The PDK used here is ASAP7 with modified .lib files: the timing, capacitance and power values were changed, while the .lef, .gds and wire RC files are unchanged. All results below are for the modified .lib, and differ from what the original PDK gives.

**src/rtl/pipeline_structs_defs.sv**
```systemverilog
// Shared pipeline types for the OTTER 5-stage core: branch-prediction status
// handed from DE, plus the hazard-recovery state and control bundles.
package pipeline_structs_defs;

    localparam int unsigned PC_SEL_W    = 3;
    localparam int unsigned FLUSH_CNT_W = 3;

    // Next-PC mux select for sequential fetch (PC + 4).
    localparam logic [PC_SEL_W-1:0] PC_SEL_SEQ = 3'd0;

    // Prediction outcome resolved in DE.
    typedef struct packed {
        logic [PC_SEL_W-1:0] pc_sel;
        logic                failed_prediction;
    } BRANCH_PREDICTION_STATUS_t;

    // Hazard controller states.
    typedef enum logic [1:0] {
        RUN      = 2'd0,
        FLUSH    = 2'd1,
        MEM_WAIT = 2'd2
    } HAZARD_STATE_t;

    // Stall / flush / PC-enable bundle driven to the pipeline registers.
    typedef struct packed {
        logic pc_write;
        logic stall_if_de;
        logic stall_de_ex;
        logic stall_ex_mem;
        logic stall_mem_wb;
        logic flush_if_de;
        logic flush_de_ex;
    } HAZARD_CTRL_t;

    // Free-flowing pipeline.
    function automatic HAZARD_CTRL_t ctrl_normal();
        HAZARD_CTRL_t c;
        c          = '0;
        c.pc_write = 1'b1;
        return c;
    endfunction

    // Whole pipeline frozen while data memory is busy.
    function automatic HAZARD_CTRL_t ctrl_mem_hold();
        HAZARD_CTRL_t c;
        c              = '0;
        c.stall_if_de  = 1'b1;
        c.stall_de_ex  = 1'b1;
        c.stall_ex_mem = 1'b1;
        c.stall_mem_wb = 1'b1;
        return c;
    endfunction

    // Hold IF/DE and PC, push a bubble into EX behind the load.
    function automatic HAZARD_CTRL_t ctrl_load_use();
        HAZARD_CTRL_t c;
        c             = '0;
        c.stall_if_de = 1'b1;
        c.flush_de_ex = 1'b1;
        return c;
    endfunction

    // Redirect or wrong-path squash: PC advances, IF/DE gets a bubble.
    function automatic HAZARD_CTRL_t ctrl_flush();
        HAZARD_CTRL_t c;
        c             = '0;
        c.pc_write    = 1'b1;
        c.flush_if_de = 1'b1;
        return c;
    endfunction

    // Values presented while reset is held: everything squashed, PC frozen.
    function automatic HAZARD_CTRL_t ctrl_reset();
        HAZARD_CTRL_t c;
        c             = '0;
        c.flush_if_de = 1'b1;
        c.flush_de_ex = 1'b1;
        return c;
    endfunction

endpackage

```
**src/rtl/load_use_detector.sv**
```systemverilog
// Detects a DE instruction reading the destination of a load currently in EX.
// x0 is never a real dependency, so ex_rd == 0 never hits.
module load_use_detector #(
    parameter int unsigned REG_ADDR_W = 5
) (
    input  logic                  ex_mem_read,
    input  logic [REG_ADDR_W-1:0] ex_rd,
    input  logic                  de_valid,
    input  logic [REG_ADDR_W-1:0] de_rs1,
    input  logic [REG_ADDR_W-1:0] de_rs2,
    input  logic                  de_rs1_used,
    input  logic                  de_rs2_used,
    output logic                  hit_c
);

    logic rd_live_c;
    logic rs1_match_c;
    logic rs2_match_c;

    // Compare each used source against the load destination.
    always_comb begin
        rd_live_c   = ex_mem_read && (ex_rd != '0) && de_valid;
        rs1_match_c = de_rs1_used && (de_rs1 == ex_rd);
        rs2_match_c = de_rs2_used && (de_rs2 == ex_rd);
        hit_c       = rd_live_c && (rs1_match_c || rs2_match_c);
    end

endmodule

```
**src/rtl/hazard_recovery_unit.sv**
```systemverilog
// Hazard recovery for the OTTER pipeline: mispredict redirect + flush,
// load-use stall and data-memory wait hold. A mispredict seen while memory
// is busy is parked and replayed on the first non-busy cycle.
// Optional build macro HAZARD_STATS_EN adds mispredict/stall counters.
module hazard_recovery_unit
    import pipeline_structs_defs::*;
#(
    parameter int unsigned FLUSH_CYCLES = 1,
    parameter int unsigned REG_ADDR_W   = 5
) (
    input  logic                      CLK,
    input  logic                      RST,
    input  BRANCH_PREDICTION_STATUS_t pred_info,
    input  logic                      de_valid,
    input  logic [REG_ADDR_W-1:0]     de_rs1,
    input  logic [REG_ADDR_W-1:0]     de_rs2,
    input  logic                      de_rs1_used,
    input  logic                      de_rs2_used,
    input  logic                      ex_mem_read,
    input  logic [REG_ADDR_W-1:0]     ex_rd,
    input  logic                      mem_busy,
`ifdef HAZARD_STATS_EN
    output logic [31:0]               mispredict_cnt,
    output logic [31:0]               stall_cnt,
`endif
    output logic [2:0]                pc_sel_out,
    output logic                      pc_write,
    output logic                      stall_if_de,
    output logic                      stall_de_ex,
    output logic                      stall_ex_mem,
    output logic                      stall_mem_wb,
    output logic                      flush_if_de,
    output logic                      flush_de_ex
);

    localparam logic [FLUSH_CNT_W-1:0] FLUSH_RELOAD =
        FLUSH_CNT_W'(FLUSH_CYCLES - 1);
    localparam bit MULTI_FLUSH = (FLUSH_CYCLES > 1);

    HAZARD_STATE_t           state_q, state_d;
    HAZARD_STATE_t           saved_q, saved_d;
    logic [FLUSH_CNT_W-1:0]  flush_cnt_q, flush_cnt_d;
    logic                    pend_valid_q, pend_valid_d;
    logic [PC_SEL_W-1:0]     pend_sel_q, pend_sel_d;

    HAZARD_STATE_t           eff_state_c;
    HAZARD_CTRL_t            ctrl_c;
    logic [PC_SEL_W-1:0]     pc_sel_c;
    logic                    load_use_c;
    logic                    mispredict_c;
    logic                    redirect_c;

    load_use_detector #(
        .REG_ADDR_W (REG_ADDR_W)
    ) u_load_use (
        .ex_mem_read (ex_mem_read),
        .ex_rd       (ex_rd),
        .de_valid    (de_valid),
        .de_rs1      (de_rs1),
        .de_rs2      (de_rs2),
        .de_rs1_used (de_rs1_used),
        .de_rs2_used (de_rs2_used),
        .hit_c       (load_use_c)
    );

    // Next-state and control: mem_busy > pending replay > load-use > flush/mispredict > normal.
    always_comb begin
        state_d      = state_q;
        saved_d      = saved_q;
        flush_cnt_d  = flush_cnt_q;
        pend_valid_d = pend_valid_q;
        pend_sel_d   = pend_sel_q;
        ctrl_c       = ctrl_normal();
        pc_sel_c     = PC_SEL_SEQ;
        redirect_c   = 1'b0;

        // MEM_WAIT behaves as whichever state it interrupted.
        eff_state_c  = (state_q == MEM_WAIT) ? saved_q : state_q;
        // Stale operands under load-use mean the branch outcome is untrusted.
        mispredict_c = (eff_state_c == RUN) && de_valid &&
                       pred_info.failed_prediction && !load_use_c;

        if (mem_busy) begin
            ctrl_c  = ctrl_mem_hold();
            state_d = MEM_WAIT;
            saved_d = eff_state_c;
            if (mispredict_c) begin
                pend_valid_d = 1'b1;
                pend_sel_d   = pred_info.pc_sel;
            end
        end else if (pend_valid_q) begin
            ctrl_c       = ctrl_flush();
            pc_sel_c     = pend_sel_q;
            redirect_c   = 1'b1;
            pend_valid_d = 1'b0;
            if (MULTI_FLUSH) begin
                state_d     = FLUSH;
                flush_cnt_d = FLUSH_RELOAD;
            end else begin
                state_d = RUN;
            end
        end else if (load_use_c) begin
            ctrl_c  = ctrl_load_use();
            state_d = eff_state_c;
        end else if (eff_state_c == FLUSH) begin
            ctrl_c      = ctrl_flush();
            flush_cnt_d = flush_cnt_q - FLUSH_CNT_W'(1);
            state_d     = (flush_cnt_q <= FLUSH_CNT_W'(1)) ? RUN : FLUSH;
        end else if (mispredict_c) begin
            ctrl_c     = ctrl_flush();
            pc_sel_c   = pred_info.pc_sel;
            redirect_c = 1'b1;
            if (MULTI_FLUSH) begin
                state_d     = FLUSH;
                flush_cnt_d = FLUSH_RELOAD;
            end else begin
                state_d = RUN;
            end
        end else begin
            state_d = RUN;
        end

        // Reset overrides the outputs immediately, not just at the next edge.
        if (RST) begin
            ctrl_c     = ctrl_reset();
            pc_sel_c   = PC_SEL_SEQ;
            redirect_c = 1'b0;
        end
    end

    // State, flush counter and parked redirect.
    always_ff @(posedge CLK or posedge RST) begin
        if (RST) begin
            state_q      <= RUN;
            saved_q      <= RUN;
            flush_cnt_q  <= '0;
            pend_valid_q <= 1'b0;
            pend_sel_q   <= PC_SEL_SEQ;
        end else begin
            state_q      <= state_d;
            saved_q      <= saved_d;
            flush_cnt_q  <= flush_cnt_d;
            pend_valid_q <= pend_valid_d;
            pend_sel_q   <= pend_sel_d;
        end
    end

    // Drive pipeline-register controls from the bundle.
    always_comb begin
        pc_sel_out   = pc_sel_c;
        pc_write     = ctrl_c.pc_write;
        stall_if_de  = ctrl_c.stall_if_de;
        stall_de_ex  = ctrl_c.stall_de_ex;
        stall_ex_mem = ctrl_c.stall_ex_mem;
        stall_mem_wb = ctrl_c.stall_mem_wb;
        flush_if_de  = ctrl_c.flush_if_de;
        flush_de_ex  = ctrl_c.flush_de_ex;
    end

`ifdef HAZARD_STATS_EN
    logic [31:0] mispredict_cnt_q, mispredict_cnt_d;
    logic [31:0] stall_cnt_q, stall_cnt_d;

    // Accepted redirects and PC-frozen cycles; both wrap naturally.
    always_comb begin
        mispredict_cnt_d = mispredict_cnt_q + {31'd0, redirect_c};
        stall_cnt_d      = stall_cnt_q + {31'd0, !ctrl_c.pc_write};
    end

    // Counter registers.
    always_ff @(posedge CLK or posedge RST) begin
        if (RST) begin
            mispredict_cnt_q <= '0;
            stall_cnt_q      <= '0;
        end else begin
            mispredict_cnt_q <= mispredict_cnt_d;
            stall_cnt_q      <= stall_cnt_d;
        end
    end

    assign mispredict_cnt = mispredict_cnt_q;
    assign stall_cnt      = stall_cnt_q;
`endif

endmodule

```
**config.mk**
```make
export PLATFORM = asap7
export DESIGN_NAME = hazard_recovery_unit
export DESIGN_NICKNAME = d
export VERILOG_FILES = /design/src/rtl/pipeline_structs_defs.sv /design/src/rtl/load_use_detector.sv /design/src/rtl/hazard_recovery_unit.sv
export SDC_FILE = /design/constraint.sdc
export NUM_CORES = 1
export LEC_CHECK = 0
export BC_NLDM_LIB_FILES = /design/modified/asap7sc7p5t_AO_RVT_FF_nldm_211120.lib /design/modified/asap7sc7p5t_INVBUF_RVT_FF_nldm_220122.lib /design/modified/asap7sc7p5t_OA_RVT_FF_nldm_211120.lib /design/modified/asap7sc7p5t_SIMPLE_RVT_FF_nldm_211120.lib /design/modified/asap7sc7p5t_SEQ_RVT_FF_nldm_220123.lib
export BUFFER_PORTS_ARGS = -buffer_cell BUFx3_ASAP7_75t_R
export CORE_ASPECT_RATIO = 1.5
export CORE_MARGIN = 1
export CORE_UTILIZATION = 30
export CORNER = BC
export CTS_BUF_LIST = BUFx4_ASAP7_75t_R BUFx8_ASAP7_75t_R
export DETAILED_ROUTE_END_ITERATION = 8
export REMOVE_ABC_BUFFERS = 1
export SYNTH_ARGS = -nofsm -noshare
export SYNTH_HDL_FRONTEND = slang
export SYNTH_HIERARCHICAL = 1
export SYNTH_MINIMUM_KEEP_SIZE = 0
export SYNTH_SLANG_ARGS = --single-unit
```
**constraint.sdc**
```tcl
# times in ps, capacitances in fF
create_clock -name CLK -period 160 [get_ports CLK]
set_input_delay 16 -clock CLK [delete_from_list [all_inputs] [get_ports CLK]]
set_output_delay 16 -clock CLK [all_outputs]
set_load 0.5 [all_outputs]
```
**asap7_excerpts/config.mk**
```make
# From asap7/config.mk (excerpt)
# A value set with ?= is a default, which the design's own settings replace.
export DONT_USE_CELLS          = *x1p*_ASAP7* *xp*_ASAP7*
export DONT_USE_CELLS          += SDF* ICG*
export IO_PLACER_H             ?= M4
export IO_PLACER_V             ?= M5
export MIN_ROUTING_LAYER       ?= M2
export MIN_CLK_ROUTING_LAYER   ?= M4
export MAX_ROUTING_LAYER       ?= M7
```
**asap7_excerpts/tech.lef**
```lef
# From asap7/lef/asap7_tech_1x_201209.lef (excerpt)
LAYER M2
  TYPE ROUTING ;
  DIRECTION HORIZONTAL ;
  WIDTH 0.018 ;
  PITCH 0.045 0.036 ;
END M2
LAYER M3
  TYPE ROUTING ;
  DIRECTION VERTICAL ;
  PITCH 0.036 ;
  WIDTH 0.018 ;
END M3
LAYER M4
  TYPE ROUTING ;
  DIRECTION HORIZONTAL ;
  PITCH 0.048 ;
  WIDTH 0.024 ;
END M4
LAYER M5
  TYPE ROUTING ;
  DIRECTION VERTICAL ;
  PITCH 0.048 ;
  WIDTH 0.024 ;
END M5
LAYER M6
  TYPE ROUTING ;
  DIRECTION HORIZONTAL ;
  PITCH 0.064 ;
  WIDTH 0.032 ;
END M6
LAYER M7
  TYPE ROUTING ;
  DIRECTION VERTICAL ;
  PITCH 0.064 ;
  WIDTH 0.032 ;
  TYPE ROUTING ;
  DIRECTION VERTICAL ;
END M7
# From asap7/lef/asap7sc7p5t_28_R_1x_220121a.lef (excerpt)
SITE asap7sc7p5t
  CLASS CORE ;
  SIZE 0.054 BY 0.270 ;
END asap7sc7p5t
```
**asap7_excerpts/setRC.tcl**
```tcl
# From asap7/setRC.tcl (excerpt)
# kohm/um and fF/um, for estimates until the routed wires are extracted.
set_layer_rc -layer M2 -resistance 4.62311E-02 -capacitance 1.84542E-01
set_layer_rc -layer M3 -resistance 3.63251E-02 -capacitance 1.53955E-01
set_layer_rc -layer M4 -resistance 2.03083E-02 -capacitance 1.89434E-01
set_layer_rc -layer M5 -resistance 1.93005E-02 -capacitance 1.71593E-01
set_layer_rc -layer M6 -resistance 1.18619E-02 -capacitance 1.76146E-01
set_layer_rc -layer M7 -resistance 1.25311E-02 -capacitance 1.47030E-01
set_wire_rc -signal -resistance 3.23151E-02 -capacitance 1.73323E-01
set_wire_rc -clock -resistance 5.13971E-02 -capacitance 1.44549E-01
```
**asap7_excerpts/modified/cells.lib**
```liberty
/* Modified .lib (not the original ASAP7 values) */
/* Excerpt of the modified library that the flow read. It holds, for a selection of cell families,
   the type with the most total area after synthesis of run 1. Some cells of the worst setup path
   after layout of run 1 are included. Some of that path's arcs have their delay table, with only
   the index points near the path's slews and loads. Where several tables fit an arc's edges, the
   slowest sets its delay; tables that set no delay on this path are left out. Further tables are
   examples, with their first few index points only. Units and nominal conditions, the same in each
   file, are given once. Everything else is left out. */
/* /design/modified/asap7sc7p5t_AO_RVT_FF_nldm_211120.lib (modified) */
library (asap7sc7p5t_AO_RVT_FF_nldm_211120) {
  delay_model : table_lookup;
  capacitive_load_unit (1,ff);
  leakage_power_unit : "1pW";
  time_unit : "1ps";
  voltage_unit : "1V";
  nom_voltage : 0.77;
  lu_table_template (delay_template_7x7_x1) {
    variable_1 : input_net_transition;
    variable_2 : total_output_net_capacitance;
  }
  cell (AO21x1_ASAP7_75t_R) {
    area : 0.08748;
    leakage_power () {
      value : 51.6695;
    }
    pin (Y) {
      direction : output;
      function : "(A1 * A2) + (B)";
    }
    pin (A1) {
      direction : input;
      capacitance : 0.79981;
    }
    pin (A2) {
      direction : input;
      capacitance : 0.818083;
    }
    pin (B) {
      direction : input;
      capacitance : 0.818457;
    }
  }
  cell (AO32x1_ASAP7_75t_R) {
    area : 0.11664;
    pin (Y) {
      direction : output;
      function : "(A1 * A2 * A3) + (B1 * B2)";
      timing () {
        related_pin : "B2";
        timing_sense : positive_unate;
        timing_type : combinational;
        when : "(A1 * A2 * !A3 * B1)";
        cell_fall (delay_template_7x7_x1) {
          index_1 ("10, 20, 40");
          index_2 ("0.72, 1.44");
          values ( \
            "13.6423, 15.1592", \
            "15.5578, 17.0624", \
            "19.137, 20.6394" \
          );
        }
      }
    }
    pin (A1) {
      direction : input;
      capacitance : 0.717154;
    }
    pin (A2) {
      direction : input;
      capacitance : 0.605961;
    }
    pin (A3) {
      direction : input;
      capacitance : 0.667508;
    }
    pin (B1) {
      direction : input;
      capacitance : 0.626823;
    }
    pin (B2) {
      direction : input;
      capacitance : 0.571585;
    }
  }
}
/* /design/modified/asap7sc7p5t_INVBUF_RVT_FF_nldm_220122.lib (modified) */
library (asap7sc7p5t_INVBUF_RVT_FF_nldm_211120) {
  lu_table_template (delay_template_7x7_x1) {
    variable_1 : input_net_transition;
    variable_2 : total_output_net_capacitance;
  }
  cell (BUFx2_ASAP7_75t_R) {
    area : 0.0729;
    leakage_power () {
      value : 83.4995;
    }
    pin (Y) {
      direction : output;
      function : "A";
    }
    pin (A) {
      direction : input;
      capacitance : 0.571272;
    }
  }
  cell (BUFx3_ASAP7_75t_R) {
    area : 0.08748;
    pin (Y) {
      direction : output;
      function : "A";
      timing () {
        related_pin : "A";
        timing_sense : positive_unate;
        timing_type : combinational;
        cell_fall (delay_template_7x7_x1) {
          index_1 ("5, 10, 20");
          index_2 ("1.44, 2.88, 5.76");
          values ( \
            "7.30518, 8.27142, 9.90126", \
            "8.27352, 9.24048, 10.8662", \
            "10.1241, 11.0888, 12.7176" \
          );
        }
      }
    }
    pin (A) {
      direction : input;
      capacitance : 0.686578;
    }
  }
  cell (INVx1_ASAP7_75t_R) {
    area : 0.04374;
    leakage_power () {
      value : 18.5912;
    }
    pin (Y) {
      direction : output;
      function : "!A";
      timing () {
        related_pin : "A";
        timing_sense : negative_unate;
        timing_type : combinational;
        cell_fall (delay_template_7x7_x1) {
          index_1 ("5, 10");
          index_2 ("1.44, 2.88, 5.76");
          values ( \
            "3.44455, 5.25385, 8.85557", \
            "4.28582, 6.13964, 9.70628" \
          );
        }
      }
    }
    pin (A) {
      direction : input;
      capacitance : 0.875156;
    }
  }
}
/* /design/modified/asap7sc7p5t_OA_RVT_FF_nldm_211120.lib (modified) */
library (asap7sc7p5t_OA_RVT_FF_nldm_211120) {
  lu_table_template (delay_template_7x7_x1) {
    variable_1 : input_net_transition;
    variable_2 : total_output_net_capacitance;
  }
  power_lut_template (power_template_7x7_x1) {
    variable_1 : input_transition_time;
    variable_2 : total_output_net_capacitance;
  }
  cell (OA21x2_ASAP7_75t_R) {
    area : 0.10206;
    leakage_power () {
      value : 94.7144;
    }
    pin (Y) {
      direction : output;
      function : "(A1 * B) + (A2 * B)";
      timing () {
        related_pin : "A1";
        timing_sense : positive_unate;
        timing_type : combinational;
        cell_rise (delay_template_7x7_x1) {
          index_1 ("5, 10");
          index_2 ("1.44, 2.88");
          values ( \
            "12.7819, 14.85", \
            "13.9762, 16.0448" \
          );
        }
      }
      internal_power () {
        related_pin : "B";
        when : "(!A1 * A2)";
        rise_power (power_template_7x7_x1) {
          index_1 ("5, 10");
          index_2 ("1.44, 2.88, 5.76");
          values ( \
            "0.201201, 0.210512, 0.220888", \
            "0.195734, 0.204427, 0.215354" \
          );
        }
      }
    }
    pin (A1) {
      direction : input;
      capacitance : 0.661642;
    }
    pin (A2) {
      direction : input;
      capacitance : 0.693884;
    }
    pin (B) {
      direction : input;
      capacitance : 0.680863;
    }
  }
}
/* /design/modified/asap7sc7p5t_SIMPLE_RVT_FF_nldm_211120.lib (modified) */
library (asap7sc7p5t_SIMPLE_RVT_FF_nldm_250407) {
  lu_table_template (delay_template_7x7) {
    variable_1 : input_net_transition;
    variable_2 : total_output_net_capacitance;
  }
  power_lut_template (power_template_7x7) {
    variable_1 : input_transition_time;
    variable_2 : total_output_net_capacitance;
  }
  cell (AND3x1_ASAP7_75t_R) {
    area : 0.08748;
    cell_leakage_power : 61.903;
    leakage_power () {
      value : 61.903;
    }
    pin (Y) {
      direction : output;
      function : "(A * B * C)";
    }
    pin (A) {
      direction : input;
      capacitance : 0.581457;
    }
    pin (B) {
      direction : input;
      capacitance : 0.545078;
    }
    pin (C) {
      direction : input;
      capacitance : 0.574421;
    }
  }
  cell (AND5x2_ASAP7_75t_R) {
    area : 0.2916;
    pin (Y) {
      direction : output;
      function : "(A * B * C * D * E)";
      timing () {
        related_pin : "A";
        timing_sense : positive_unate;
        timing_type : combinational;
        cell_fall (delay_template_7x7) {
          index_1 ("5, 10");
          index_2 ("5.76, 11.52, 23.04");
          values ( \
            "15.5928, 20.9396, 31.301", \
            "16.9074, 22.2555, 32.6291" \
          );
        }
      }
    }
    pin (A) {
      direction : input;
      capacitance : 0.967101;
    }
    pin (B) {
      direction : input;
      capacitance : 0.924354;
    }
    pin (C) {
      direction : input;
      capacitance : 0.952647;
    }
    pin (D) {
      direction : input;
      capacitance : 0.92301;
    }
    pin (E) {
      direction : input;
      capacitance : 0.912579;
    }
  }
  cell (NAND2x1_ASAP7_75t_R) {
    area : 0.08748;
    cell_leakage_power : 86.8971;
    leakage_power () {
      value : 86.8971;
    }
    pin (Y) {
      direction : output;
      function : "(!A) + (!B)";
      timing () {
        related_pin : "A";
        timing_sense : negative_unate;
        timing_type : combinational;
        cell_rise (delay_template_7x7) {
          index_1 ("5, 10, 20");
          index_2 ("0.72, 1.44, 2.88");
          values ( \
            "4.42032, 5.5616, 7.7801", \
            "5.35457, 6.50267, 8.73628", \
            "7.00775, 8.37381, 10.6955" \
          );
        }
      }
    }
    pin (A) {
      direction : input;
      capacitance : 1.11135;
    }
    pin (B) {
      direction : input;
      capacitance : 1.11297;
    }
  }
  cell (NOR2x1_ASAP7_75t_R) {
    area : 0.08748;
    cell_leakage_power : 36.2396;
    leakage_power () {
      value : 36.2396;
    }
    pin (Y) {
      direction : output;
      function : "(!A * !B)";
      timing () {
        related_pin : "A";
        timing_sense : negative_unate;
        timing_type : combinational;
        cell_rise (delay_template_7x7) {
          index_1 ("5, 10");
          index_2 ("0.72, 1.44, 2.88");
          values ( \
            "4.59917, 5.87965, 8.38411", \
            "5.42528, 6.74663, 9.26362" \
          );
        }
      }
    }
    pin (A) {
      direction : input;
      capacitance : 1.27464;
    }
    pin (B) {
      direction : input;
      capacitance : 1.2919;
    }
  }
  cell (OR5x1_ASAP7_75t_R) {
    area : 0.11664;
    cell_leakage_power : 56.2667;
    leakage_power () {
      value : 56.2667;
    }
    pin (Y) {
      direction : output;
      function : "(A) + (B) + (C) + (D) + (E)";
      timing () {
        related_pin : "A";
        timing_sense : positive_unate;
        timing_type : combinational;
        cell_rise (delay_template_7x7) {
          index_1 ("5, 10, 20");
          index_2 ("0.72, 1.44, 2.88");
          values ( \
            "10.2188, 12.0445, 15.3577", \
            "11.5137, 13.3392, 16.6603", \
            "13.6557, 15.5007, 18.8352" \
          );
        }
      }
    }
    pin (A) {
      direction : input;
      capacitance : 0.516279;
    }
    pin (B) {
      direction : input;
      capacitance : 0.475455;
    }
    pin (C) {
      direction : input;
      capacitance : 0.473631;
    }
    pin (D) {
      direction : input;
      capacitance : 0.474001;
    }
    pin (E) {
      direction : input;
      capacitance : 0.511101;
    }
  }
  cell (TIEHIx1_ASAP7_75t_R) {
    area : 0.04374;
    cell_leakage_power : 0.458368;
    leakage_power () {
      value : 0.458368;
    }
    pin (H) {
      direction : output;
      function : "1";
    }
  }
  cell (XNOR2x1_ASAP7_75t_R) {
    area : 0.17496;
    cell_leakage_power : 81.1063;
    leakage_power () {
      value : 81.1063;
    }
    pin (Y) {
      direction : output;
      function : "(A * B) + (!A * !B)";
      timing () {
        related_pin : "A";
        timing_sense : positive_unate;
        timing_type : combinational;
        when : "B";
        cell_rise (delay_template_7x7) {
          index_1 ("5, 10, 20");
          index_2 ("0.72, 1.44");
          values ( \
            "14.4023, 15.8599", \
            "15.8119, 17.26", \
            "18.4939, 19.9454" \
          );
        }
      }
      internal_power () {
        related_pin : "B";
        rise_power (power_template_7x7) {
          index_1 ("5, 10, 20");
          index_2 ("0.72, 1.44, 2.88");
          values ( \
            "1.16549, 1.17045, 1.17543", \
            "1.15102, 1.15792, 1.1644", \
            "1.14701, 1.15074, 1.15441" \
          );
        }
      }
    }
    pin (A) {
      direction : input;
      capacitance : 1.81572;
    }
    pin (B) {
      direction : input;
      capacitance : 1.83518;
    }
  }
}
/* /design/modified/asap7sc7p5t_SEQ_RVT_FF_nldm_220123.lib (modified) */
library (asap7sc7p5t_SEQ_RVT_FF_nldm_220123) {
  lu_table_template (delay_template_7x7) {
    variable_1 : input_net_transition;
    variable_2 : total_output_net_capacitance;
  }
  power_lut_template (passive_power_template_7x1) {
    variable_1 : input_transition_time;
  }
  cell (DFFASRHQNx1_ASAP7_75t_R) {
    area : 0.37908;
    leakage_power () {
      value : 165.884;
    }
    pin (QN) {
      direction : output;
      function : "IQN";
      timing () {
        related_pin : "CLK";
        timing_sense : non_unate;
        timing_type : rising_edge;
        cell_rise (delay_template_7x7) {
          index_1 ("5, 10, 20");
          index_2 ("0.72, 1.44");
          values ( \
            "23.2747, 25.4998", \
            "24.2292, 26.4606", \
            "25.9351, 28.1668" \
          );
        }
      }
    }
    pin (CLK) {
      direction : input;
      capacitance : 0.639003;
      internal_power () {
        when : "(!D * !RESETN * !SETN * !QN)";
        rise_power (passive_power_template_7x1) {
          index_1 ("5, 10, 20");
          values ( \
            "0.30105, 0.296694, 0.292475" \
          );
        }
      }
    }
    pin (D) {
      direction : input;
      capacitance : 0.791755;
    }
    pin (RESETN) {
      direction : input;
      capacitance : 1.01969;
    }
    pin (SETN) {
      direction : input;
      capacitance : 1.47886;
    }
    ff (IQN,IQNN) {
      clear : "!SETN";
      clocked_on : "CLK";
      next_state : "!D";
      preset : "!RESETN";
    }
  }
}
```
# results with the modified .lib
== Cells and area after synthesis of run 1, for the excerpt's cell types ==
Instances and area
  DFFASRHQNx1: number 11, total area 4.170 um2
  XNOR2x1: number 9, total area 1.575 um2
  OA21x2: number 9, total area 0.919 um2
  AO21x1: number 10, total area 0.875 um2
  AND3x1: number 7, total area 0.612 um2
  AO32x1: number 3, total area 0.350 um2
  INVx1: number 8, total area 0.350 um2
  AND5x2: number 1, total area 0.292 um2
  BUFx2: number 3, total area 0.219 um2
  NAND2x1: number 2, total area 0.175 um2
  NOR2x1: number 2, total area 0.175 um2
  OR5x1: number 1, total area 0.117 um2
  TIEHIx1: number 1, total area 0.044 um2
  types not in the excerpt (8): number 16, total area 1.852 um2
  total: number 83, total area 11.722 um2

== Cell delays on the worst setup path of the routed design of run 1 ==
Extracted parasitics: loads include the wires, and delays are computed at the effective capacitance, not at the whole load.
Launch
  path kind: input-to-output
  arrival at the input port: 16.0 ps
Arcs
  BUFx3: arc A to Y, edges rise to rise, input wire delay 0.1 ps, input slew 0.2 ps, fanout 3, load 4.41 fF, cell delay 7.9 ps, arrival at the output 23.9 ps
  XNOR2x1: arc A to Y, edges rise to rise, input wire delay 0.4 ps, input slew 7.5 ps, fanout 1, load 0.61 fF, cell delay 14.9 ps, arrival at the output 39.2 ps
  AND4x1: arc D to Y, edges rise to rise, input wire delay 0.0 ps, input slew 10.0 ps, fanout 1, load 0.66 fF, cell delay 16.9 ps, arrival at the output 56.1 ps
  AND3x1: arc C to Y, edges rise to rise, input wire delay 0.1 ps, input slew 7.6 ps, fanout 1, load 0.77 fF, cell delay 13.6 ps, arrival at the output 69.7 ps
  OA21x2: arc A1 to Y, edges rise to rise, input wire delay 0.1 ps, input slew 7.1 ps, fanout 3, load 2.21 fF, cell delay 14.4 ps, arrival at the output 84.1 ps
  INVx1: arc A to Y, edges rise to fall, input wire delay 0.1 ps, input slew 8.9 ps, fanout 2, load 1.65 fF, cell delay 4.3 ps, arrival at the output 88.6 ps
  AND5x2: arc A to Y, edges fall to fall, input wire delay 0.2 ps, input slew 5.8 ps, fanout 8, load 6.84 fF, cell delay 16.6 ps, arrival at the output 105.3 ps
  AO32x1: arc B2 to Y, edges fall to fall, input wire delay 0.5 ps, input slew 17.3 ps, fanout 1, load 0.77 fF, cell delay 15.1 ps, arrival at the output 121.0 ps
  BUFx3: arc A to Y, edges fall to fall, input wire delay 0.1 ps, input slew 5.4 ps, fanout 1, load 0.63 fF, cell delay 6.8 ps, arrival at the output 127.9 ps
End of the path
  arrival time: 127.9 ps
  data required time: 144.0 ps
  slack: 16.1 ps

# results with the modified .lib
==> results of run 1 <==
==> registers in the layout, summed over array words and instances, names as in the netlist <==
| signal | cells |
|---|---|
| flush_cnt_q | 3 |
| pend_sel_q | 3 |
| saved_q | 2 |
| state_q | 2 |
| pend_valid_q | 1 |
==> routing by layer <==
metal | GRT usage | up-vias | wire (µm)
M1 | - | 360 | -
M2 | 0.08524 | 454 | 83
M3 | 0.09907 | 61 | 118
M4 | 0.03429 | 5 | 35
M5 | 0.01317 | 0 | 3
M6 | 0 | 0 | 0
M7 | 0 | - | 0
==> placed cells by master (no fill, tap or decap), types with 4 or more instances in the layout <==
cell and instances:
INVx1 8, BUFx3 35, DFFASRHQNx1 11, AND2x2 4, OA21x2 9, TIEHIx1 11
AO21x1 10, XNOR2x2 4, AND3x1 7, XNOR2x1 9
==> critical path, stage by stage <==
cell     delay [ps]
BUFx3             8
XNOR2x1          15
AND4x1           17
AND3x1           14
OA21x2           14
INVx1             4
AND5x2           17
AO32x1           15
BUFx3             7
==> logic make-up after synthesis <==
family / after synthesis / share of synthesized area
AO/OA/AOI/OAI: 25 / 0.2127
XOR/XNOR: 13 / 0.1891
buffers and inverters: 11 / 0.04851
flip-flops: 11 / 0.3557
other: 1 / 0.003731
AND/OR/NAND/NOR: 22 / 0.1903
==> power groups by stage <==
stage	sequential, W	clock [W]	combinational (W)
3_3_place_gp	0.000161	0	0.000206
6_report	0.000160	0.000104	0.000206
4_1_cts	0.000160	0.000106	0.000208
3_5_place_dp	0.000162	0	0.000206
5_1_grt	0.000163	0.000109	0.000215
2_1_floorplan	0.000158	0	0.000156
==> layout make-up <==
cell class | count | area (µm²)
clock inverter | 1 | 0.05832
inverter | 8 | 0.3499
tie | 11 | 0.4811
clock buffer | 3 | 0.3062
sequential | 11 | 4.170
tap | 56 | 1.633
timing repair buffer | 35 | 3.062
fill | 220 | 21.37
multi-input combinational | 60 | 6.940
==> how the worst min path moves through the flow <==
stage                                            to  depth (start not counted)
after detailed placement  pend_sel_q[0]$_DFFE_PP0P_                          2
final                     pend_sel_q[0]$_DFFE_PP0P_                          2
after floorplan                state_q[1]$_DFF_PP0_                          1
after CTS                 pend_sel_q[0]$_DFFE_PP0P_                          2
after global routing      pend_sel_q[1]$_DFFE_PP0P_                          2
after global placement    pend_sel_q[0]$_DFFE_PP0P_                          2
==> metrics by stage <==
| stage | cells | worst slack (ps) |
|---|---|---|
| after CTS | 185 | 15.95 |
| after detailed placement | 181 | 16.30 |
| final | 185 | 16.08 |
| after global routing | 185 | 11.99 |
| after global placement | 181 | 16.11 |
| after floorplan | 90 | 30.36 |
==> flow_summary.toml, run 1 <==
[run_status]
status = "completed"

[floorplan]
initial_core_util = 0.3055
coreArea_um2 = 38.37
die_x_um = 7.103
dieArea_um2 = 68.58
pin_count = 36
rows = 28
die_y_um = 9.655

[layout]
n_antenna_cell = 0
final_util = 0.4430
final_nets = 156
drive_gt1_frac = 0.4574
area_delta_synth_final_pct = 45.03
finalInstanceArea_um2 = 17.00

[timing]
setup_violations = 0
timing.final.crit_share = 0.8995
whs_ps = 6.048
rsz0062_at_grt = "false"
fmax_mhz = 6948
hold_viol = 0
max_slew_margin = 0.8345
tightest_slew_ps = 52.95
slew_violations = 0
fin_skew_ps = 1.113
final.setup.tns_ps = 0
finalCriticalPeriod_ps = 143.9

[placement]
place_area_um2 = 16.64
place_hpwl_um = 215.7
io_buffers = 35
place.gp.congestion = 0.5289

[synthesis]
syn_inst = 83
syn_area_per_cell_um2 = 0.1412
synth-seq-cells = 11
ys_types = 21
synth-seq-area-share = 0.3557
synth_commonest_cells = "DFFASRHQNx1, AO21x1, OA21x2, XNOR2x1, INVx1"
synth_warnings = 33
yosysTopAreaCell = "DFFASRHQNx1"
synth.area.top_cells = "DFFASRHQNx1, XNOR2x1, OA21x2"
yosysTopAreaCellShare = 0.3557
async_flop_share = 1.000
synthFlopType = "DFFASRHQNx1"
synth.most_common_cell = "DFFASRHQNx1"
syn-cell-area_um2 = 11.72

[min_path]
min_from = "pred_info[1]"
hold_path.class = "in2reg"

[pwr]
clock_power_share = 0.220
sw_frac_of_total = 0.3135
vdd_ir_drop_max_mv = 8.708
p_total_w = 0.0004698
p_switching_w = 0.0001473
p_leak_nw = 7.533
pwr-share-seq = 0.341
intPower_w = 0.0003225
p_per_area_mw_per_mm2 = 27630
p_comb_frac = 0.439

[cts]
cts.htree.levels = 1
clock_path_buffers = 2
hold_buffers = 0
cts_buffers = 3
cts_tree = "built"
clkSlewWorstSetupHoldPaths_ps = 8
insertion_delay_ps = 22
postCtsSetupBuffers = 0
cts-resized-gates = 0
cts_root_buffer = "BUFx4"
clock_sinks = 11

[detailed_routing]
drc = 0
via_count = 880
initialDrtViolationCount = 11
first_pass_iters = 2
final_antenna_net_count = 0
viasPerCell = 4.757
wirelength_um = 241
wl_per_cell_um = 1.303

[global_routing]
grt_max_degree = 14
grt_pass1_vias = 893
grt_pass1_wl_um = 406
grt_remaining_overflow = 0
grt_util_all_layers = 0.04757

[critical_path]
worst-r2r-cell-count = 4
r2r_start = "state_q[1]$_DFF_PP0_"
critPathRequiredTime_ps = 144
start_kind = "input pin"
r2r_slack_ps = 47
cp-endpoint = "pc_sel_out[0]"
cp.arrival_ps = 128
cp_max_fo = 8
critPathLaunch = "ex_rd[3]"
criticalPathCategory = "in2out"
end_kind = "output port"
r2r_end = "flush_cnt_q[2]$_DFFE_PP0P_"

[run]
cap_violations = 0
(Power assumes the default switching activity.)
==> run 2, diff against run 1 <==
--- a/config.mk
+++ b/config.mk
@@ -10,3 +10,2 @@
 export CORE_ASPECT_RATIO = 1.5
-export CORE_MARGIN = 1
 export CORE_UTILIZATION = 30
==> constraint.sdc (replaced) <==
# times in ps, capacitances in fF
create_clock -name CLK -period 160 [get_ports CLK]
set_input_delay 8 -clock CLK [delete_from_list [all_inputs] [get_ports CLK]]
set_output_delay 8 -clock CLK [all_outputs]
set_load 0.5 [all_outputs]
# results with the modified .lib
==> flow_summary.toml, run 2 (synthesized netlist as in run 1, its figures left out) <==
[run_status]
status = "completed"

[floorplan]
coreArea_um2 = 38.37
pin_count = 36
die_x_um = 7.103
rows = 28
die_y_um = 9.655
dieArea_um2 = 68.58
initial_core_util = 0.3055

[critical_path]
criticalPathCategory = "in2out"
critPathRequiredTime_ps = 152
crit_buf_inv = 3
cp.arrival_ps = 121
cpPeakStageDelay_ps = 17
worst-r2r-cell-count = 4
cp_slowest_cell = "AND4x1"
r2r_start = "state_q[1]$_DFF_PP0_"
end_kind = "output port"
cpMostUsedCell = "BUFx3"
start_kind = "input pin"
critPathLaunch = "ex_rd[3]"
cp_max_fo = 8
r2r_end = "flush_cnt_q[2]$_DFFE_PP0P_"
crit_family = "simple AND/OR/NAND/NOR gates"
crit_chain = "BUFx3, XNOR2x1, AND4x1, AND3x1, OA21x2, INVx1, AND5x2, AO32x1, BUFx3"
r2r_slack_ps = 46

[global_routing]
grt_max_degree = 14
grt_util_all_layers = 0.04950
grt_remaining_overflow = 0
grt_pass1_wl_um = 428
grt_pass1_vias = 926

[layout]
n_antenna_cell = 0
final_util = 0.4498
final_nets = 159
drive_gt1_frac = 0.4697
reg.largest.list = "flush_cnt_q x3, pend_sel_q x3"
fillerInstances = 183
area_delta_synth_final_pct = 47.27
final_common_cell = "BUFx3"
final_cell_mix = "BUFx3, DFFASRHQNx1, TIEHIx1, AO21x1"
finalInstanceArea_um2 = 17.26

[timing]
finalCriticalPeriod_ps = 129.3
final.setup.tns_ps = 0
finalWorstSetupSlack_ps = 30.65
fin_skew_ps = 1.241
setup_violations = 0
tightest_slew_ps = 50.62
hold_viol = 0
fmax_mhz = 7731
slew_violations = 0
max_slew_margin = 0.8418
rsz0062_at_grt = "false"
timing.final.crit_share = 0.8084

[placement]
place.gp.congestion = 0.5338
place_hpwl_um = 213.2
place_area_um2 = 16.64
post-place-ws_ps = 24.58
io_buffers = 35

[cts]
insertion_delay_ps = 22
cts-resized-gates = 0
clkSlewWorstSetupHoldPaths_ps = 8
cts_tree = "built"
cts_buffers = 3
clock_path_buffers = 2
clock_sinks = 11
cts_root_buffer = "BUFx4"
cts.htree.levels = 1

[detailed_routing]
via_count = 921
initialDrtViolationCount = 13
drc = 0
wl_per_cell_um = 1.324
viasPerCell = 4.899
first_pass_iters = 2
final_antenna_net_count = 0
wirelength_um = 249

[min_path]
hold_path.class = "in2async"

[pwr]
p_switching_w = 0.0001437
p_total_w = 0.0004830
p_per_area_mw_per_mm2 = 27980
clock_power_share = 0.239
p_leak_nw = 7.712
p_comb_frac = 0.430
intPower_w = 0.0003393
pwr-share-seq = 0.330
sw_frac_of_total = 0.2975
vdd_ir_drop_max_mv = 8.414

[run]
cap_violations = 0
## run 2: timing repair
action                                  CTS  global route
hold endpoints to repair                  3             0
setup buffers                             0             0
endpoints found under the setup margin    0             0
hold buffers                              3             0
## run 2: power groups by stage
stage	Sequential (W)	Combinational, W	Clock [W]
2_1_floorplan	0.000158	0.000156	0
6_report	0.000160	0.000208	0.000116
3_5_place_dp	0.000162	0.000206	0
4_1_cts	0.000160	0.000209	0.000116
3_3_place_gp	0.000161	0.000205	0
5_1_grt	0.000163	0.000214	0.000121
## run 2: area by class of cell
cell class	count	area, µm²	share of cell area
multi-input combinational	60	6.940	0.4020
clock buffer	4	0.4082	0.02365
tie	11	0.4811	0.02787
timing repair buffer	38	3.281	0.1900
tap	56	1.633	0.09459
inverter	8	0.3499	0.02027
sequential	11	4.170	0.2416
## run 2: worst max-delay path by stage
stage / end / depth (start not counted)
2_1_floorplan: flush_cnt_q[0]$_DFFE_PP0P_ / 8
3_3_place_gp: flush_cnt_q[0]$_DFFE_PP0P_ / 9
3_5_place_dp: flush_cnt_q[0]$_DFFE_PP0P_ / 9
4_1_cts: pc_sel_out[2] / 9
5_1_grt: pc_sel_out[2] / 9
6_report: pc_sel_out[0] / 9
## run 2: metal layers
| metal | GRT usage | vias to the layer above | routed length [µm] |
|---|---|---|---|
| M1 | - | 366 | - |
| M2 | 0.09465 | 489 | 88 |
| M3 | 0.09907 | 62 | 121 |
| M4 | 0.03491 | 4 | 36 |
| M5 | 0.01317 | 0 | 2 |
| M6 | 0 | 0 | 0 |
| M7 | 0 | - | 0 |
## run 2: stage by stage
step / hold WS, ps / std cells
floorplan: 8.748 / 90
global placement: 20.89 / 181
detailed placement: 20.73 / 181
CTS: 0.05701 / 188
global route: 0.7312 / 188
finish: 0.1995 / 188
==> run 3, diff against run 2 <==
clock period = 115 ps   (was 160 ps; I/O delays follow)
# results with the modified .lib
==> flow_summary.toml, run 3 (synthesized netlist as in run 1, its figures left out) <==
[run_status]
status = "finished with violations"
violations = "setup timing"

[timing]
max_slew_margin = 0.9230
tightest_slew_ps = 24.64
rsz0062_at_grt = "true"
fmax_mhz = 8552
timing.final.crit_share = 1.017
finalCriticalPeriod_ps = 116.9
fin_skew_ps = 1.318
slew_violations = 0
finalWorstSetupSlack_ps = -1.935
hold_viol = 0
final.setup.tns_ps = -6.514
setup_violations = 4
whs_ps = 3.053

[floorplan]
dieArea_um2 = 68.58
pin_count = 36
die_y_um = 9.655
die_x_um = 7.103
initial_core_util = 0.3055
rows = 28
coreArea_um2 = 38.37

[detailed_routing]
wirelength_um = 268
first_pass_iters = 2
final_antenna_net_count = 0
drc = 0
viasPerCell = 4.683
wl_per_cell_um = 1.307
via_count = 960
initialDrtViolationCount = 10

[layout]
final_common_cell = "BUFx3"
drive_gt1_frac = 0.5302
multiInputGateArea_um2 = 7.159
register_area_um2 = 4.170
area_delta_synth_final_pct = 64.43
final_cell_mix = "BUFx3, DFFASRHQNx1, TIEHIx1, AO21x1"
fillerInstances = 198
finalInstanceArea_um2 = 19.27
final_nets = 176
reg.largest.list = "flush_cnt_q x3, pend_sel_q x3"
n_antenna_cell = 0

[placement]
post-place-ws_ps = -17.61
place.gp.congestion = 0.5290
place_area_um2 = 17.25
io_buffers = 35
place_hpwl_um = 228.9

[global_routing]
top_usage_layer = "M3"
grt_pass1_vias = 1038
grtUsagem4 = 0.03307
grt_remaining_overflow = 0
grt_util_all_layers = 0.05285
m3_usage = 0.1149
grt_max_degree = 13
grt.m2_usage = 0.09202
grt_pass1_wl_um = 463

[cts]
cts.htree.levels = 1
clock_sinks = 11
insertion_delay_ps = 22
clock_path_buffers = 2
cts_buffers = 3
clkSlewWorstSetupHoldPaths_ps = 8
cts_root_buffer = "BUFx4"
cts_tree = "built"

[critical_path]
crit_family = "flip-flops"
cp_max_fo = 4
start_kind = "flip-flop"
cp_slowest_cell = "DFFASRHQNx1"
criticalPathCategory = "reg2out"
cpPeakStageDelay_ps = 31
crit_chain = "OA21x2, AND5x2, AO32x1, BUFx3"
end_kind = "output port"
cp.arrival_ps = 111
crit_buf_inv = 1
critPathRequiredTime_ps = 109

[pwr]
p_leak_nw = 9.739
vdd_ir_drop_max_mv = 10.69
p_per_area_mw_per_mm2 = 36420

[run]
cap_violations = 0

[min_path]
hold_path.class = "in2reg"
[run 3: changes by cell type in the layout (fill, tap and decap cells not counted), moves of 2 or more]
cell and change:
BUFx6f +3, BUFx3 +10, AND2x4 +2, BUFx2 +2, AND2x2 -2
[run 3: worst paths after layout]
kind	from	to	slack [ps]	depth (start not counted)
worst max-delay path	state_q[1]$_DFF_PP0_	pc_sel_out[2]	-2	4
worst min-delay path	pred_info[1]	pend_sel_q[0]$_DFFE_PP0P_	3	3
worst max register to register	state_q[1]$_DFF_PP0_	flush_cnt_q[2]$_DFFE_PP0P_	2	5
worst min register to register	flush_cnt_q[2]$_DFFE_PP0P_	flush_cnt_q[2]$_DFFE_PP0P_	31	1
max in group asynchronous	RST	pend_sel_q[1]$_DFFE_PP0P_	87	5
min in group asynchronous	RST	saved_q[0]$_DFFE_PP0P_	4	4
[run 3: power by group]
part | leakage (nW) | switching (W) | total [W] | internal [W]
logic | 8.39 | 0.000115 | 0.000344 | 0.000230
clock network | 0.238 | 0.0000588 | 0.000142 | 0.0000837
registers | 1.12 | 0.0000378 | 0.000215 | 0.000177
total | 9.74 | 0.000212 | 0.000702 | 0.000491
[run 3: area by class of cell]
class                      count  share of cell area
sequential                    11              0.2163
inverter                       8             0.01815
clock buffer                   3             0.01588
timing repair buffer          55              0.2655
clock inverter                 1            0.003026
tap                           56             0.08472
multi-input combinational     60              0.3714
tie                           11             0.02496
[run 3: layer usage]
metal | up-vias | routed length, µm | part of all wire
M7 | - | 0 | 0
M6 | 0 | 0 | 0
M5 | 0 | 5 | 0.019
M4 | 6 | 37 | 0.14
M3 | 66 | 137 | 0.51
M2 | 494 | 87 | 0.32
M1 | 394 | - | -
[run 3: per-stage QoR]
stage / power (W) / cells / utilization
after floorplan: 0.0004363 / 90 / -
after global placement: 0.0005297 / 188 / 0.4495
after detailed placement: 0.0005308 / 188 / 0.4495
after CTS: 0.0007031 / 203 / 0.4951
after global routing: 0.0007241 / 205 / 0.5023
final: 0.0007021 / 205 / 0.5023
[run 3: worst min-delay path, stage by stage]
cell	delay [ps]
BUFx2	6
BUFx3	7
OA21x2	13
[run 3: repair_timing]
action,in CTS,in global routing
gates resized for setup,12,1
endpoints found under the setup margin,5,8
pin swaps,16,6
hold endpoints to repair,7,0
setup buffers,7,2
hold buffers,5,0
